### config.mk
export PLATFORM = asap7
export DESIGN_NAME = agc_gain_responder
export DESIGN_NICKNAME = d
export VERILOG_FILES = /design/src/rtl/agc_gain_responder.sv
export SDC_FILE = /design/constraint.sdc
export NUM_CORES = 1
export LEC_CHECK = 0
export BUFFER_PORTS_ARGS = -buffer_cell BUFx2_ASAP7_75t_R
export CAP_MARGIN = 20
export CORE_ASPECT_RATIO = 2
export CORE_MARGIN = 1.2
export CORE_UTILIZATION = 58
export CORNER = TC
export DETAILED_ROUTE_END_ITERATION = 7
export GPL_TIMING_DRIVEN = 0
export PLACE_DENSITY = 0.81
export SLEW_MARGIN = 20
export SYNTH_ARGS = -nofsm -noshare
export SYNTH_HDL_FRONTEND = slang
export SYNTH_SLANG_ARGS = --single-unit
export TNS_END_PERCENT = 1
### constraint.sdc
# times in ps, capacitances in fF
create_clock -name clk -period 910 [get_ports clk]
set_input_delay 273 -clock clk [delete_from_list [all_inputs] [get_ports clk]]
set_output_delay 273 -clock clk [all_outputs]
set_load 3 [all_outputs]
### src/rtl/agc_gain_responder.sv
// rtl/agc_gain_responder.sv - AGC datapath partner: peak detect, done/indicator, gain code owner
// Optional preamble timeout is built when macro AGC_TIMEOUT_EN is defined.
module agc_gain_responder #(
  parameter int DATA_W       = 8,
  parameter int GAIN_W       = 5,
  parameter int GAIN_INIT    = 16,
  parameter int HI_TH        = 96,
  parameter int LO_TH        = 48,
  parameter int MIN_SAMPLES  = 8,
  parameter int PREAMBLE_LEN = 200
) (
  input  logic                     clk,
  input  logic                     RESET,
  input  logic signed [DATA_W-1:0] sample,
  input  logic                     sample_valid,
  input  logic                     detect_mode,
  input  logic                     adjust,
  input  logic                     up_dn,
  input  logic                     preamble_counter_mode,
  output logic                     indicator,
  output logic                     done,
  output logic [GAIN_W-1:0]        gain,
  output logic                     gain_update,
  output logic                     timeout
);

  localparam int MAG_W = DATA_W - 1;
  localparam int CNT_W = $clog2(MIN_SAMPLES + 1);
  localparam logic [MAG_W-1:0]  HI_L     = MAG_W'(HI_TH);
  localparam logic [MAG_W-1:0]  LO_L     = MAG_W'(LO_TH);
  localparam logic [MAG_W-1:0]  MAG_MAX  = {MAG_W{1'b1}};
  localparam logic [CNT_W-1:0]  MIN_L    = CNT_W'(MIN_SAMPLES);
  localparam logic [GAIN_W-1:0] GAIN_MAX = {GAIN_W{1'b1}};
  localparam logic [GAIN_W-1:0] GAIN_RST = GAIN_W'(GAIN_INIT);

  logic              detect_d_q, adjust_d_q;
  logic [MAG_W-1:0]  peak_q, peak_d;
  logic [CNT_W-1:0]  win_cnt_q, win_cnt_d;
  logic              indicator_q, indicator_d;
  logic              done_q, done_d;
  logic [GAIN_W-1:0] gain_q, gain_d;
  logic              gain_update_q, gain_update_d;
  logic              timeout_q, timeout_d;

  logic [DATA_W-1:0] neg_s;
  logic [MAG_W-1:0]  mag;
  logic              det_rise, adj_rise, inband, to_hit, done_set;

  // Most-negative sample has no positive twin; clamp it to the largest magnitude.
  assign neg_s = -sample;
  always_comb begin
    mag = sample[MAG_W-1:0];
    if (sample[DATA_W-1]) begin
      if (sample[MAG_W-1:0] == '0) mag = MAG_MAX;
      else                         mag = neg_s[MAG_W-1:0];
    end
  end

  assign det_rise = detect_mode & ~detect_d_q;
  assign adj_rise = adjust & ~adjust_d_q;

  always_comb begin
    peak_d      = peak_q;
    win_cnt_d   = win_cnt_q;
    indicator_d = indicator_q;
    if (detect_mode) begin
      if (det_rise) begin
        peak_d    = '0;
        win_cnt_d = '0;
      end
      if (sample_valid) begin
        if (mag > peak_d)      peak_d    = mag;
        if (win_cnt_d < MIN_L) win_cnt_d = win_cnt_d + 1'b1;
      end
      indicator_d = (peak_d > HI_L);
    end
  end

  assign inband = detect_mode && (win_cnt_d >= MIN_L) && (peak_d >= LO_L) && (peak_d <= HI_L);

`ifdef AGC_TIMEOUT_EN
  localparam int PC_W = $clog2(PREAMBLE_LEN + 1);
  localparam logic [PC_W-1:0] PRE_L = PC_W'(PREAMBLE_LEN);
  logic [PC_W-1:0] preamble_cnt_q, preamble_cnt_d;

  always_comb begin
    preamble_cnt_d = preamble_cnt_q;
    if (!preamble_counter_mode)                   preamble_cnt_d = '0;
    else if (sample_valid && preamble_cnt_q < PRE_L) preamble_cnt_d = preamble_cnt_q + 1'b1;
  end

  // In-band settling takes priority over a budget expiry in the same cycle.
  assign to_hit = ~done_q & (preamble_cnt_d == PRE_L) & ~inband;

  always_ff @(posedge clk) begin
    if (RESET) preamble_cnt_q <= '0;
    else       preamble_cnt_q <= preamble_cnt_d;
  end
`else
  logic unused_pcm;
  assign unused_pcm = preamble_counter_mode;
  assign to_hit     = 1'b0;
`endif

  assign done_set  = inband | to_hit;
  assign done_d    = done_q | done_set;
  assign timeout_d = timeout_q | to_hit;

  // One step per adjust rising edge; frozen once settled or settling this cycle.
  always_comb begin
    gain_d        = gain_q;
    gain_update_d = 1'b0;
    if (adj_rise && !done_q && !done_set) begin
      if (up_dn && gain_q != GAIN_MAX) begin
        gain_d        = gain_q + 1'b1;
        gain_update_d = 1'b1;
      end else if (!up_dn && gain_q != '0) begin
        gain_d        = gain_q - 1'b1;
        gain_update_d = 1'b1;
      end
    end
  end

  always_ff @(posedge clk) begin
    if (RESET) begin
      detect_d_q    <= 1'b0;
      adjust_d_q    <= 1'b0;
      peak_q        <= '0;
      win_cnt_q     <= '0;
      indicator_q   <= 1'b0;
      done_q        <= 1'b0;
      gain_q        <= GAIN_RST;
      gain_update_q <= 1'b0;
      timeout_q     <= 1'b0;
    end else begin
      detect_d_q    <= detect_mode;
      adjust_d_q    <= adjust;
      peak_q        <= peak_d;
      win_cnt_q     <= win_cnt_d;
      indicator_q   <= indicator_d;
      done_q        <= done_d;
      gain_q        <= gain_d;
      gain_update_q <= gain_update_d;
      timeout_q     <= timeout_d;
    end
  end

  assign indicator   = indicator_q;
  assign done        = done_q;
  assign gain        = gain_q;
  assign gain_update = gain_update_q;
  assign timeout     = timeout_q;

endmodule
==> metrics list, run 1 <==
- In the routed layout, each cell is associated on average with a via count of 6.26.
- Final min period: 750 ps
- Count of inserted antenna diode cells: 0
- Of all cell types, the one taking the most synthesized area is DFFHQNx1_ASAP7_75t_R.
* Top cell type's share of synthesized area: 0.247
- Dividing the detail-routed wire length by the instance count gives 1.69 µm.
* Unrepaired setup endpoints after global routing: no
* M3 Wirelength: 306 µm
- Horizontal die dimension: 7.02 µm
* Routed WL: 489 µm
- Worst-Skew Late Latency: 48 ps
* Via count of the first global-routing pass: 1936
- The detailed router put a total of 144 µm of wire on M2.
- After technology mapping, the gate count stands at 200.
- Buffers inserted during clock tree synthesis total 3.
* Fin Clk Skew: 3.98 ps
- The count of nets left with antenna violations once routing finished came out at 0.
- Sequential share of the synthesized area: 0.247
* F_max: 1330 MHz
- For the pin with the worst max-slew slack, the measured transition is 87.0 ps.
- Source of the worst hold timing path: done
* Commonest cells after routing, fill and taps aside: 29 x BUFx2_ASAP7_75t_R, 24 x NOR2x1_ASAP7_75t_R, 21 x INVx1_ASAP7_75t_R, 21 x DFFHQNx1_ASAP7_75t_R, 16 x AND2x2_ASAP7_75t_R
- Final hold violations: 0
- Worst R2R Path Depth: 14
* GR M4 Demand/Resource: 0.0137
- Maximum number of pins on one net before global-route repair: 12
- Detailed Route Iter0 Violations: 32
- Minimum hold slack: 69.4 ps
* Proportion of layout cells with a drive suffix above 1: 0.377
- GR Layer Usage M3: 0.207
- After global routing the overflow that remains totals 0.
* Data required, critical path: 946 ps
* Crit Reg-Reg Endpoint: gain[2]
- In this run the vertical extent of the chip is 11.6 µm.
- Number of top-level pins: 24
* Final count of negative-setup-slack endpoints: 0
- By startpoint and endpoint, the worst setup path is classified as input port to register.
* Standard-cell row count: 33
- CP startpoint kind: input port
- Cell leakage power: 22.0 nW
- By area the synthesized netlist is led by DFFHQNx1_ASAP7_75t_R 25%, NOR2x1_ASAP7_75t_R 8.5%, AND2x2_ASAP7_75t_R 5.7%.
- The detailed router placed 1808 vias in this run.
- Run status: finished, final reports clean
* Worst stage delay on the critical path: 60 ps
- The worst hold path terminates at done.
* Global-route track usage on M2: 0.114
- The layer flagged by global routing as most heavily used is M3.
- TritonCTS built the clock tree.
- Post-synthesis register bit count: 21
- The longest clock path from root to sink contains 2 buffers.
* Critical Path End Type: register
- Gr usage total: 0.0775
* Relative slew slack: 0.728
- Leaving out fill and tap cells, the most frequent cell in the layout is BUFx2_ASAP7_75t_R.
* Number of distinct library cells after synthesis: 41
- The signal on the critical path passes through BUFx2, OR4x2, OR4x2, NAND3x2, AND5x2, AOI22x1, AOI21x1, OA211x2, AND4x1, AOI211x1, OA211x2, BUFx6f, NAND3x1, AND3x2.
* Count of yosys warnings during synthesis: 1
* Cell at the root of the clock tree: BUFx2_ASAP7_75t_R
- Period utilization: 0.824
- The worst hold path was traced through 2 stages.
- For this configuration, the core starts out at a cell density of 0.612.
- Post-synth design cell area: 24.7 µm²
- Maximum capacitance violations: 0
- H-tree depth: 1
* Setup TNS: 0 ps
* Total number of clock tree sinks: 21
* Number of instances resized during post-cts repair: 0
- In this run the standard cell core region covers 40.4 µm².
- Among all flip-flop cells after synthesis, the most frequent one is DFFHQNx1_ASAP7_75t_R.
- Max-slew violation total from the final report: 0
- After detailed routing, the number of remaining DRC violations is 0.
- Maximum resistive drop on vdd: 1030 µV
- The worst register-to-register path begins at detect_d_q.
* Post-synth ARST share: 0
* Worst R2R Setup Slack: 327 ps
* Net count, final: 240
- Clock-pin slew was measured on the worst setup and hold paths at 36 ps.
* Worst path slowest cell: OR4x2_ASAP7_75t_R
* Length of routed M4 wiring: 17 µm
- Die Footprint: 81.7 µm²
- For this run, the detailed router's first-pass iteration total came to 3.
- The first global-routing pass estimated 829 µm of wire.
* Number of nets in the synthesized netlist: 216
* Worst hold-check path type: register to register
- The congestion estimate from routability-driven global placement came to 0.521.
- Post-CTS setup-driven buffer insertion count: 0
- For this design the ratio of total power to cell area is 2430 nW/µm².
- Number of buffers inserted for hold repair after clock tree synthesis: 0
- Worst Path Max Fanout: 10
* Count of port buffers added during placement: 19
- Detailed placement finished with a half-perimeter wire length of 429 µm.
* Area growth from synthesis to layout: 14.6%
* Post-synthesis area per instance: 0.124 µm²
- WP data arrival: 786 ps
[worst max-delay path: cells and delay by family]
family	cells	cell delay, ps
AO/OA/AOI/OAI	5	191
buffers and inverters	2	44
AND/OR/NAND/NOR	7	270
[how the worst max path moves through the flow]
stage,start,endpoint
2_1_floorplan,sample[3],gain[2]
3_3_place_gp,sample[0],gain[2]
3_5_place_dp,sample[0],gain[2]
4_1_cts,sample[0],gain[2]
5_1_grt,sample[0],gain[2]
6_report,sample[0],gain[2]
[registers in the layout (all words and copies together), names as in the netlist]
name	cells
gain_update	1
adjust_d_q	1
detect_d_q	1
peak_q	7
win_cnt_q	4
indicator	1
gain	5
done	1
[synth_stat cells, types with 2 or more instances]
library cell and count:
NOR3x1_ASAP7_75t_R 2, AND2x2_ASAP7_75t_R 16, AOI21x1_ASAP7_75t_R 7, OAI21x1_ASAP7_75t_R 2, AO211x2_ASAP7_75t_R 2, AND3x1_ASAP7_75t_R 8, OR4x1_ASAP7_75t_R 5, DFFHQNx1_ASAP7_75t_R 21
OR3x1_ASAP7_75t_R 3, OA31x2_ASAP7_75t_R 2, OA21x2_ASAP7_75t_R 7, AOI211x1_ASAP7_75t_R 2, BUFx2_ASAP7_75t_R 6, AOI22x1_ASAP7_75t_R 8, XNOR2x2_ASAP7_75t_R 5, AO21x1_ASAP7_75t_R 9
OR2x2_ASAP7_75t_R 6, INVx1_ASAP7_75t_R 21, AND4x1_ASAP7_75t_R 4, NAND2x1_ASAP7_75t_R 10, OA211x2_ASAP7_75t_R 6, NOR2x1_ASAP7_75t_R 24, OR4x2_ASAP7_75t_R 2, OR5x1_ASAP7_75t_R 3
NAND3x1_ASAP7_75t_R 3
[layout make-up]
class                      count  area (µm²)
inverter                      22       0.977
sequential                    21        6.12
fill                         221        12.1
clock buffer                   4       0.292
multi-input combinational    149        17.0
tie                            1      0.0437
buffer                         7       0.583
timing repair buffer          19        1.39
tap                           66        1.92
[stage by stage]
step / worst slack, ps / cell area [µm²] / instances / power (mW) / util
finish: 160 / 28.3 / 289 / 0.0690 / 0.701
global route: 144 / 28.3 / 289 / 0.0711 / 0.701
CTS: 157 / 28.3 / 289 / 0.0689 / 0.701
detailed placement: 101 / 28.1 / 285 / 0.0573 / 0.694
global placement: 106 / 28.1 / 285 / 0.0568 / 0.694
floorplan: 169 / 24.7 / 200 / 0.0527 / -
[power breakdown]
part / internal, mW / leakage, nW / total [mW] / switching [mW]
sequential: 0.0291 / 4.67 / 0.0306 / 0.00145
clock: 0.00450 / 0.273 / 0.0129 / 0.00838
combinational: 0.0110 / 17.1 / 0.0255 / 0.0145
total: 0.0446 / 22.0 / 0.0690 / 0.0243
[layer usage]
layer | part of all wire | vias up
M2 | 0.29 | 996
M1 | - | 745
M7 | 0 | -
M5 | 0.041 | 0
M6 | 0 | 0
M4 | 0.035 | 16
M3 | 0.63 | 51
[cell families after synthesis]
group | after synthesis | share of synthesized area
buffers and inverters | 29 | 0.0631
AO/OA/AOI/OAI | 51 | 0.271
AND/OR/NAND/NOR | 90 | 0.362
flip-flops | 21 | 0.247
adder cells (fa/ha/maj) | 1 | 0.00825
other | 1 | 0.00177
XOR/XNOR | 7 | 0.0460
Power figures use the tool's default switching activity.
==> run 2, diff against run 1 <==
--- a/config.mk
+++ b/config.mk
@@ -5,15 +5,16 @@
 export SDC_FILE = /design/constraint.sdc
 export NUM_CORES = 1
 export LEC_CHECK = 0
+export ABC_AREA = 1
 export BUFFER_PORTS_ARGS = -buffer_cell BUFx2_ASAP7_75t_R
 export CAP_MARGIN = 20
 export CORE_ASPECT_RATIO = 2
 export CORE_MARGIN = 1.2
-export CORE_UTILIZATION = 58
+export CORE_UTILIZATION = 60
 export CORNER = TC
 export DETAILED_ROUTE_END_ITERATION = 7
 export GPL_TIMING_DRIVEN = 0
-export PLACE_DENSITY = 0.81
+export PLACE_DENSITY = 0.82
 export SLEW_MARGIN = 20
 export SYNTH_ARGS = -nofsm -noshare
 export SYNTH_HDL_FRONTEND = slang
==> constraint.sdc (replaced) <==
# times in ps, capacitances in fF
create_clock -name clk -period 700 [get_ports clk]
set_input_delay 210 -clock clk [delete_from_list [all_inputs] [get_ports clk]]
set_output_delay 210 -clock clk [all_outputs]
set_load 3 [all_outputs]
==> run 2 against run 1 <==
Effect of this change: sequential share of layout area down 5.6 points; die area up 24%; critical path depth up 4; utilization down 1.3 points; register-to-register slack worse by 150 ps; global-route usage down 0.55 points; total power up 64%; cell count up 38%; critical path type unchanged; largest cell class unchanged.
==> metrics list, run 2 <==
- The setup slack of the worst register-to-register path came to 178 ps (-149 ps).
- The internal power component was 0.0655 mW (+47%).
- Net switching power of the design: 0.0480 mW (+97%)
- Horizontal die dimension: 7.75 µm (+10%)
- Top cell type's share of synthesized area: 0.178 (-0.0695)
- The post-route worst hold slack came to 66.5 ps (-2.80 ps).
* Data required, critical path: 736 ps (-210 ps)
- The number of clock buffers inserted by TritonCTS was 3 (unchanged).
- Final cell area excluding filler cells: 38.4 µm² (+35%)
- The layout net count is 338 (+41%).
* Cell at the root of the clock tree: BUFx2_ASAP7_75t_R
- STA classifies the critical path endpoint as a register.
- DRT antenna net count: 0 (unchanged)
- The accumulated negative setup slack was 0 ps (unchanged).
* Final hold violations: 0 (unchanged)
- The clock insertion delay at the later pin of the skew report came to 48 ps (about the same).
- Max-slew violation total from the final report: 0 (unchanged)
- The row count came to 39 (+18%).
- The share of synthesized area occupied by flip-flops and latches was 0.178 (-0.0695).
* Unrepaired setup endpoints after global routing: no
* Number of buffers inserted for hold repair after clock tree synthesis: 0 (unchanged)
* Core region area: 55.7 µm² (+38%)
- F_max: 1510 MHz
* Total number of clock tree sinks: 21 (unchanged)
* Post-synth ARST share: 0 (unchanged)
- The placed wire-length estimate after detailed placement is 509 µm (+19%).
* Cell leakage power: 28.7 nW (+30%)
- The initial core utilization came to 0.617 (+0.00530).
* Detailed-routing wirelength on M2: 159 µm (+10%)
- TritonRoute pass-1 iters: 2 (-1)
* Proportion of layout cells with a drive suffix above 1: 0.290 (-0.0870)
- The overall overflow remaining after global route was 0 (unchanged).
- Of the available clock period, the critical path in the final layout requires 0.946.
- The number of non-filler instances in the completed layout is 399 (+38%).
- The data arrival at the endpoint of the critical path is 698 ps (-88 ps).
- The synthesized area came to 34.4 µm² (+39%).
- The wire length per cell came to 1.41 µm (-17%).
- The buffers plus inverters on the worst setup path came to 2 (unchanged).
- Switching share of power: 0.423 (+0.0701)
* Wire length of the first global-routing pass: 948 µm (+14%)
- Post-synthesis area per instance: 0.115 µm² (-6.7%)
- The max-capacitance violation count came to 0 (unchanged).
* Post-synthesis register bit count: 21 (unchanged)
- Area growth from synthesis to layout: 11.5%
* Share of power burned in combinational logic: 0.505 (+0.135)
- Detailed-route vias per instance: 5.82 (-7.0%)
- The proportion of power drawn by flip-flops and latches was 0.349 (-0.094).
- The cell count after placement was 395 (+39%).
* Worst path slowest cell: OAI21x1_ASAP7_75t_R
* Number of instances resized during post-cts repair: 0 (unchanged)
* Number of flip-flops under the largest register name: 7 (unchanged)
* Critical path cell sequence: BUFx2, NOR2x2, NAND2x1, OAI21x1, AOI21x1, XNOR2x2, AOI21x1, NAND2x1, OAI21x1, NOR2x2, NAND2x1, NAND2x1, OAI21x1, NAND2x2, INVx2, OAI21x1, AOI21x1, AND3x2
- Commonest cells after routing, fill and taps aside: 45 x INVx1_ASAP7_75t_R, 31 x OAI21x1_ASAP7_75t_R, 31 x NOR2x1_ASAP7_75t_R, 31 x NAND2x1_ASAP7_75t_R, 28 x AOI21x1_ASAP7_75t_R
- Total via count in the routed design: 2321 (+28%)
- The delay of the slowest cell on the worst path is 48 ps (-12 ps).
- The routed design could run at a clock period as short as 662 ps.
* Clk network pwr share: 0.146 (-0.041)
* Maximum number of pins on one net before global-route repair: 12 (unchanged)
- Fin Clk Skew: 3.31 ps (-0.662 ps)
* Length of routed M4 wiring: 18 µm (+5.9%)
* CP startpoint kind: input port
- Most used standard cells in the synthesized netlist: 45 x INVx1_ASAP7_75t_R, 31 x NAND2x1_ASAP7_75t_R, 31 x NOR2x1_ASAP7_75t_R, 31 x OAI21x1_ASAP7_75t_R, 28 x AOI21x1_ASAP7_75t_R
- The via count of the first global-routing pass was 2343 (+21%).
* Register bank with the most flops: peak_q
- PnR Total Power: 0.113 mW (+64%)
* Family of cells with the greatest summed delay on the critical path: simple AND/OR/NAND/NOR gates
- DRC violations left: 0 (unchanged)
* Cell area after placement: 38.1 µm² (+36%)
* Final count of negative-setup-slack endpoints: 0 (unchanged)
- By instance count, the leading cell after synthesis is INVx1_ASAP7_75t_R.
- Area contributors post-synth: DFFHQNx1_ASAP7_75t_R 18%, OAI21x1_ASAP7_75t_R 11%, AOI21x1_ASAP7_75t_R 9.5%
* Number of nets in the synthesized netlist: 314 (+45%)
- The depth of the critical timing path with buffers and inverters included came to 18 (+4).
- Count of yosys warnings during synthesis: 1 (unchanged)
* Worst R2R Path Depth: 18 (+4)
* Maximum resistive drop on vdd: 1270 µV (+24%)
* Worst Path Max Fanout: 7 (-3)
* Number of cells on the worst hold path: 3 (+1)
- Post-Synthesis Cells: 298 (+49%)
* Most common library cell in the layout ignoring fill and taps: INVx1_ASAP7_75t_R
- TritonCTS built the clock tree.
- Power density over the cells: 2960 nW/µm² (+22%)
- The distinct cell type count after synthesis came to 37 (-9.8%).
* Max Root-Sink Buffers: 2 (unchanged)
- The clock-pin slew reported for the worst setup and hold paths after clock tree synthesis is 34 ps (-2 ps).
- Height of the die: 13.1 µm (+13%)
- Most instantiated flip-flop cell in the synthesis netlist: DFFHQNx1_ASAP7_75t_R
- The worst slew margin relative to its limit is 0.714 (-0.0144).
- Routed WL: 563 µm (+15%)
- The number of buffers added for setup after CTS is 0 (unchanged).
- The area enclosed by the die boundary came to 102 µm² (+24%).
* Gr usage total: 0.0720 (-0.00552)
* RePlAce Congestion: 0.484 (-7.1%)
- The flow ran to the end, and the final reports show no timing, DRC or antenna violations.
* Number of top-level pins: 24 (unchanged)
- Slew at the pin closest to its max-slew limit: 91.6 ps (+4.60 ps)
- The iteration-0 DRC count of the detailed router is 19 (-41%).
- The diode insertion count for antenna repair was 0 (unchanged).
- Worst hold-check path type: register to register
* Dominant cell type by area after synthesis: DFFHQNx1_ASAP7_75t_R
- The H-tree level count was 1 (unchanged).
- Count of port buffers added during placement: 19 (unchanged)
- The critical path is of the input port to register type.
- M3 Wirelength: 365 µm (+19%)
[run 2: changes by cell type in the layout (fill, tap and decap cells not counted), sizes merged, moves of 8 or more]
cell and change:
OAI21 +29, XOR2 +9, NOR2 +16, INV +29, AOI21 +21, NAND3 +15
NAND2 +25, AOI22 -8
[run 2: power groups by stage]
stage          registers (mW)  logic, mW  clock network (mW)
5_1_grt                0.0397     0.0600              0.0180
4_1_cts                0.0396     0.0577              0.0166
6_report               0.0396     0.0573              0.0165
3_5_place_dp           0.0412     0.0575                   0
3_3_place_gp           0.0411     0.0570                   0
2_1_floorplan          0.0410     0.0504                   0
[run 2: worst paths after layout]
kind	startpoint	to
max	sample[0]	gain_update
min	indicator	indicator
max reg2reg	detect_d_q	gain_update
min reg2reg	indicator	indicator
[run 2: metrics by stage]
stage / worst slack [ps] / util
after detailed placement: -18.6 / 0.683
after CTS: 37.5 / 0.688
after floorplan: 46.1 / -
after global placement: -14.5 / 0.683
after global routing: 19.6 / 0.688
final: 37.7 / 0.688
[run 2: kinds of logic after synthesis]
kind of cell / after synthesis / share of synthesized area
AOI/OAI and AO/OA: 76 / 0.258
xor gates and xnor gates: 13 / 0.0606
adders and majority gates: 1 / 0.00593
buffers and inverters: 59 / 0.0983
DFF: 21 / 0.178
other: 1 / 0.00127
and+or+nand+nor: 127 / 0.397
[run 2: per-layer routing]
metal	GRT usage	share of wire	vias to the layer above
M1	-	-	994
M2	0.101	0.28	1271
M3	0.201	0.65	40
M4	0.0107	0.032	16
M5	0.0253	0.034	0
M6	0	0	0
M7	0	0	-
[run 2: worst register-to-register path, stage delays in order (launching register included)]
cell and delay [ps]:
DFFHQNx1_ASAP7_75t_R 53, AND2x2_ASAP7_75t_R 22, BUFx3_ASAP7_75t_R 29, NOR2x1_ASAP7_75t_R 32, INVx1_ASAP7_75t_R 25, OAI21x1_ASAP7_75t_R 13
NAND2x1_ASAP7_75t_R 20, NOR3x1_ASAP7_75t_R 22, INVx1_ASAP7_75t_R 14, OAI21x1_ASAP7_75t_R 47, NOR2x2_ASAP7_75t_R 40, NAND2x1_ASAP7_75t_R 21
NAND2x1_ASAP7_75t_R 14, OAI21x1_ASAP7_75t_R 30, NAND2x2_ASAP7_75t_R 19, INVx2_ASAP7_75t_R 11, OAI21x1_ASAP7_75t_R 13, AOI21x1_ASAP7_75t_R 41
AND3x2_ASAP7_75t_R 43
[run 2: final cells by class]
type / count / area, µm²
inverter: 51 / 2.45
tap: 78 / 2.27
buffer: 8 / 0.933
multi-input combinational: 217 / 24.9
sequential: 21 / 6.12
clock buffer: 4 / 0.292
fill: 343 / 17.4
timing repair buffer: 19 / 1.39
tie: 1 / 0.0437
==> run 3, diff against run 2 <==
--- a/config.mk
+++ b/config.mk
@@ -10,11 +10,11 @@
 export CAP_MARGIN = 20
 export CORE_ASPECT_RATIO = 2
 export CORE_MARGIN = 1.2
-export CORE_UTILIZATION = 60
+export CORE_UTILIZATION = 55
 export CORNER = TC
 export DETAILED_ROUTE_END_ITERATION = 7
 export GPL_TIMING_DRIVEN = 0
-export PLACE_DENSITY = 0.82
+export PLACE_DENSITY = 0.79
 export SLEW_MARGIN = 20
 export SYNTH_ARGS = -nofsm -noshare
 export SYNTH_HDL_FRONTEND = slang
==> constraint.sdc (replaced) <==
# times in ps, capacitances in fF
create_clock -name clk -period 540 [get_ports clk]
set_input_delay 54 -clock clk [delete_from_list [all_inputs] [get_ports clk]]
set_output_delay 54 -clock clk [all_outputs]
set_load 3 [all_outputs]
==> run 3 against run 2 <==
Effect of this change: cell count increased by 0.75%; cell area increased by 0.61%; first-iteration DRC count decreased by 74%; die area increased by 6.8%; utilization decreased by 4.0 points; critical endpoint unchanged; highest routed layer unchanged.
==> metrics list, run 3 (synthesis gave the netlist of run 2 again) <==
* Clk network pwr share: 0.168 (+0.022)
- Worst stage delay on the critical path: 52 ps (+4 ps)
- Net switching power of the design: 0.0619 mW (+29%)
- Total number of clock tree sinks: 21 (unchanged)
* Core region area: 59.5 µm² (+6.8%)
- Unrepaired setup endpoints after global routing: no
- WP data arrival: 553 ps (-145 ps)
* Number of flip-flops under the largest register name: 7 (unchanged)
- The accumulated negative setup slack is 0 ps (unchanged).
- Startpoint of the most critical setup path: detect_d_q
- In the layout the commonest cells are 45 x INVx1_ASAP7_75t_R, 31 x OAI21x1_ASAP7_75t_R, 31 x NOR2x1_ASAP7_75t_R, 31 x NAND2x1_ASAP7_75t_R, 28 x AOI21x1_ASAP7_75t_R.
- The largest fanout on the critical path is 10 (+3).
- The total DRC errors in the routed layout was 0 (unchanged).
* Critical path cell sequence: AND2x2, BUFx3, NOR2x1, INVx1, OAI21x1, NAND2x1, INVx1, AOI21x1, NAND3x1, NAND2x2, NAND2x1, NAND2x1, NAND2x1, AOI21x1, NAND2x2, INVx2, OAI21x1, AOI21x1, AND3x2
* Maximum number of pins on one net before global-route repair: 12 (unchanged)
- Final count of negative-setup-slack endpoints: 0 (unchanged)
* Number of cells on the worst hold path: 2 (-1)
- The deepest clock path buffer count came to 2 (unchanged).
- The number of endpoints with negative hold slack in the final report was 0 (unchanged).
- The number of non-filler instances in the completed layout is 402 (+0.75%).
- In the finished design, the share of the clock period the worst path needs comes to 0.948.
* Standard-cell row count: 40 (+2.6%)
- Critical Path End Type: register
- In this run the critical register-to-register path is launched from detect_d_q.
* Via count of the first global-routing pass: 2399 (+2.4%)
- Crit Reg-Reg Endpoint: gain_update
- Wire length of the first global-routing pass: 984 µm (+3.8%)
* Height of the die: 13.6 µm (+3.6%)
- The area enclosed by the die boundary was 109 µm² (+6.8%).
- DRT antenna net count: 0 (unchanged)
- HPWL reported at the end of detailed placement: 505 µm (-0.81%)
* Worst-Skew Late Latency: 52 ps (+4 ps)
- Register bank with the most flops: peak_q
* Place WS: -17.2 ps (+1.40 ps)
- The proportion of power drawn by flip-flops and latches came to 0.340 (-0.009).
- Data required, critical path: 581 ps (-155 ps)
- The area of all placed cells without fillers is 38.6 µm² (+0.61%).
- Area growth from synthesis to layout: 12.2%
- Number of instances resized during post-cts repair: 0 (unchanged)
- Sequential cell area: 6.12 µm² (unchanged)
* Area of the multi-input gates: 24.9 µm² (unchanged)
- Worst R2R Path Depth: 19 (+1)
- The number of clock buffers inserted by TritonCTS was 3 (unchanged).
* Slew at the pin closest to its max-slew limit: 86.8 ps (-4.78 ps)
* Run status: finished, final reports clean
* Total via count in the routed design: 2286 (-1.5%)
- The count of buffers inserted at the top-level ports was 19 (unchanged).
- The number of top-level pins is 24 (unchanged).
- The iteration-0 DRC count of the detailed router came to 5 (-14).
- Final min period: 512 ps
- Detailed-route vias per instance: 5.69 (-2.2%)
- The worst clock skew on the final layout came to 2.57 ps (-0.743 ps).
- CP Class: register to register
- Switching share of power: 0.409 (-0.0139)
- Crit path to: gain_update
* Cell leakage power: 28.9 nW (+0.89%)
* Routed WL: 566 µm (+0.53%)
- TritonCTS built the clock tree.
* Internal Pwr Total: 0.0895 mW (+37%)
- CP startpoint kind: register
* CTS clk-pin slew, worst paths: 22 ps (-13 ps)
- Maximum capacitance violations: 0 (unchanged)
- Leaving out fill and tap cells, the most frequent cell in the layout is INVx1_ASAP7_75t_R.
- Cell area after placement: 38.1 µm² (+0.15%)
- Cell at the root of the clock tree: BUFx4_ASAP7_75t_R
* Share of power burned in combinational logic: 0.492 (-0.013)
* Worst R2R Setup Slack: 28 ps (-150 ps)
- The cell that appears most often on the critical path is NAND2x1_ASAP7_75t_R.
- Routed wirelength normalized by instance count: 1.41 µm (-0.22%)
- Relative slew slack: 0.729 (+0.0149)
- M3 Wirelength: 355 µm (-2.7%)
- RePlAce Congestion: 0.495 (+2.2%)
- The overall overflow remaining after global route is 0 (unchanged).
- Initial core utilization: 0.578 (-0.0390)
- Maximum resistive drop on vdd: 1760 µV (+39%)
* Length of routed M4 wiring: 20 µm (+11%)
* TritonRoute pass-1 iters: 4 (+2)
- Detailed-routing wirelength on M2: 173 µm (+8.8%)
* Net count, final: 339 (+0.30%)
- Derived from the worst setup path, the maximum achievable clock frequency is 1950 MHz.
* Power density over the cells: 3920 nW/µm² (+33%)
* H-tree depth: 1 (unchanged)
- Horizontal die dimension: 7.99 µm (+3.1%)
- The filler cell count is 357 (+4.1%).
* Placed cell count: 397 (+0.51%)
- Worst hold-check path type: input port to register
- Worst path slowest cell: DFFHQNx1_ASAP7_75t_R
- The share of final-layout standard cells stronger than drive strength 1 came to 0.292 (+0.00221).
- The diode insertion count for antenna repair came to 0 (unchanged).
- The max-slew violation count is 0 (unchanged).
- Number of buffers inserted for hold repair after clock tree synthesis: 0 (unchanged)
- The global router's overall resource usage came to 0.0672 (-0.00479).
- The final worst slack came to 28.3 ps (-9.37 ps).
run 3: area by class of cell:
type                       count  area share
buffer                         8      0.0242
tap                           80      0.0604
sequential                    21       0.159
tie                            1     0.00113
inverter                      51      0.0635
clock buffer                   4     0.00982
multi-input combinational    217       0.644
timing repair buffer          20      0.0382
run 3: power by group through the flow:
stage | logic, mW | registers, mW | clock network (mW)
global route | 0.0780 | 0.0516 | 0.0273
detailed placement | 0.0744 | 0.0534 | 0
CTS | 0.0747 | 0.0515 | 0.0259
global placement | 0.0738 | 0.0534 | 0
finish | 0.0745 | 0.0515 | 0.0255
floorplan | 0.0654 | 0.0531 | 0
run 3: critical path, delay by kind of cell (launching register included):
family	cells	cell delay, ps
AO/OA/AOI/OAI	5	117
flip-flops	1	52
buffers and inverters	4	82
AND/OR/NAND/NOR	10	244
run 3: per-stage QoR:
| stage | power [mW] | hold WS [ps] | util |
|---|---|---|---|
| after floorplan | 0.118 | 51.4 | - |
| after global placement | 0.127 | 67.7 | 0.641 |
| after detailed placement | 0.128 | 68.9 | 0.641 |
| after CTS | 0.152 | 16.5 | 0.647 |
| after global routing | 0.157 | 15.6 | 0.649 |
| final | 0.151 | 17.4 | 0.649 |
run 3: per-layer routing:
metal,vias up,global-route usage,share of wire
M3,46,0.183,0.63
M7,-,0,0
M1,996,-,-
M4,14,0.00993,0.035
M5,0,0.0207,0.030
M2,1230,0.103,0.31
M6,0,0,0
run 3: worst min-delay path by stage:
stage,startpoint,to
5_1_grt,RESET,detect_d_q
2_1_floorplan,RESET,detect_d_q
3_3_place_gp,indicator,indicator
6_report,RESET,detect_d_q
3_5_place_dp,indicator,indicator
4_1_cts,RESET,detect_d_q
run 3: timing repair:
action / in CTS / in global routing
setup endpoints to repair: 0 / 6
hold endpoints to repair: 0 / 0
setup buffers: 0 / 1
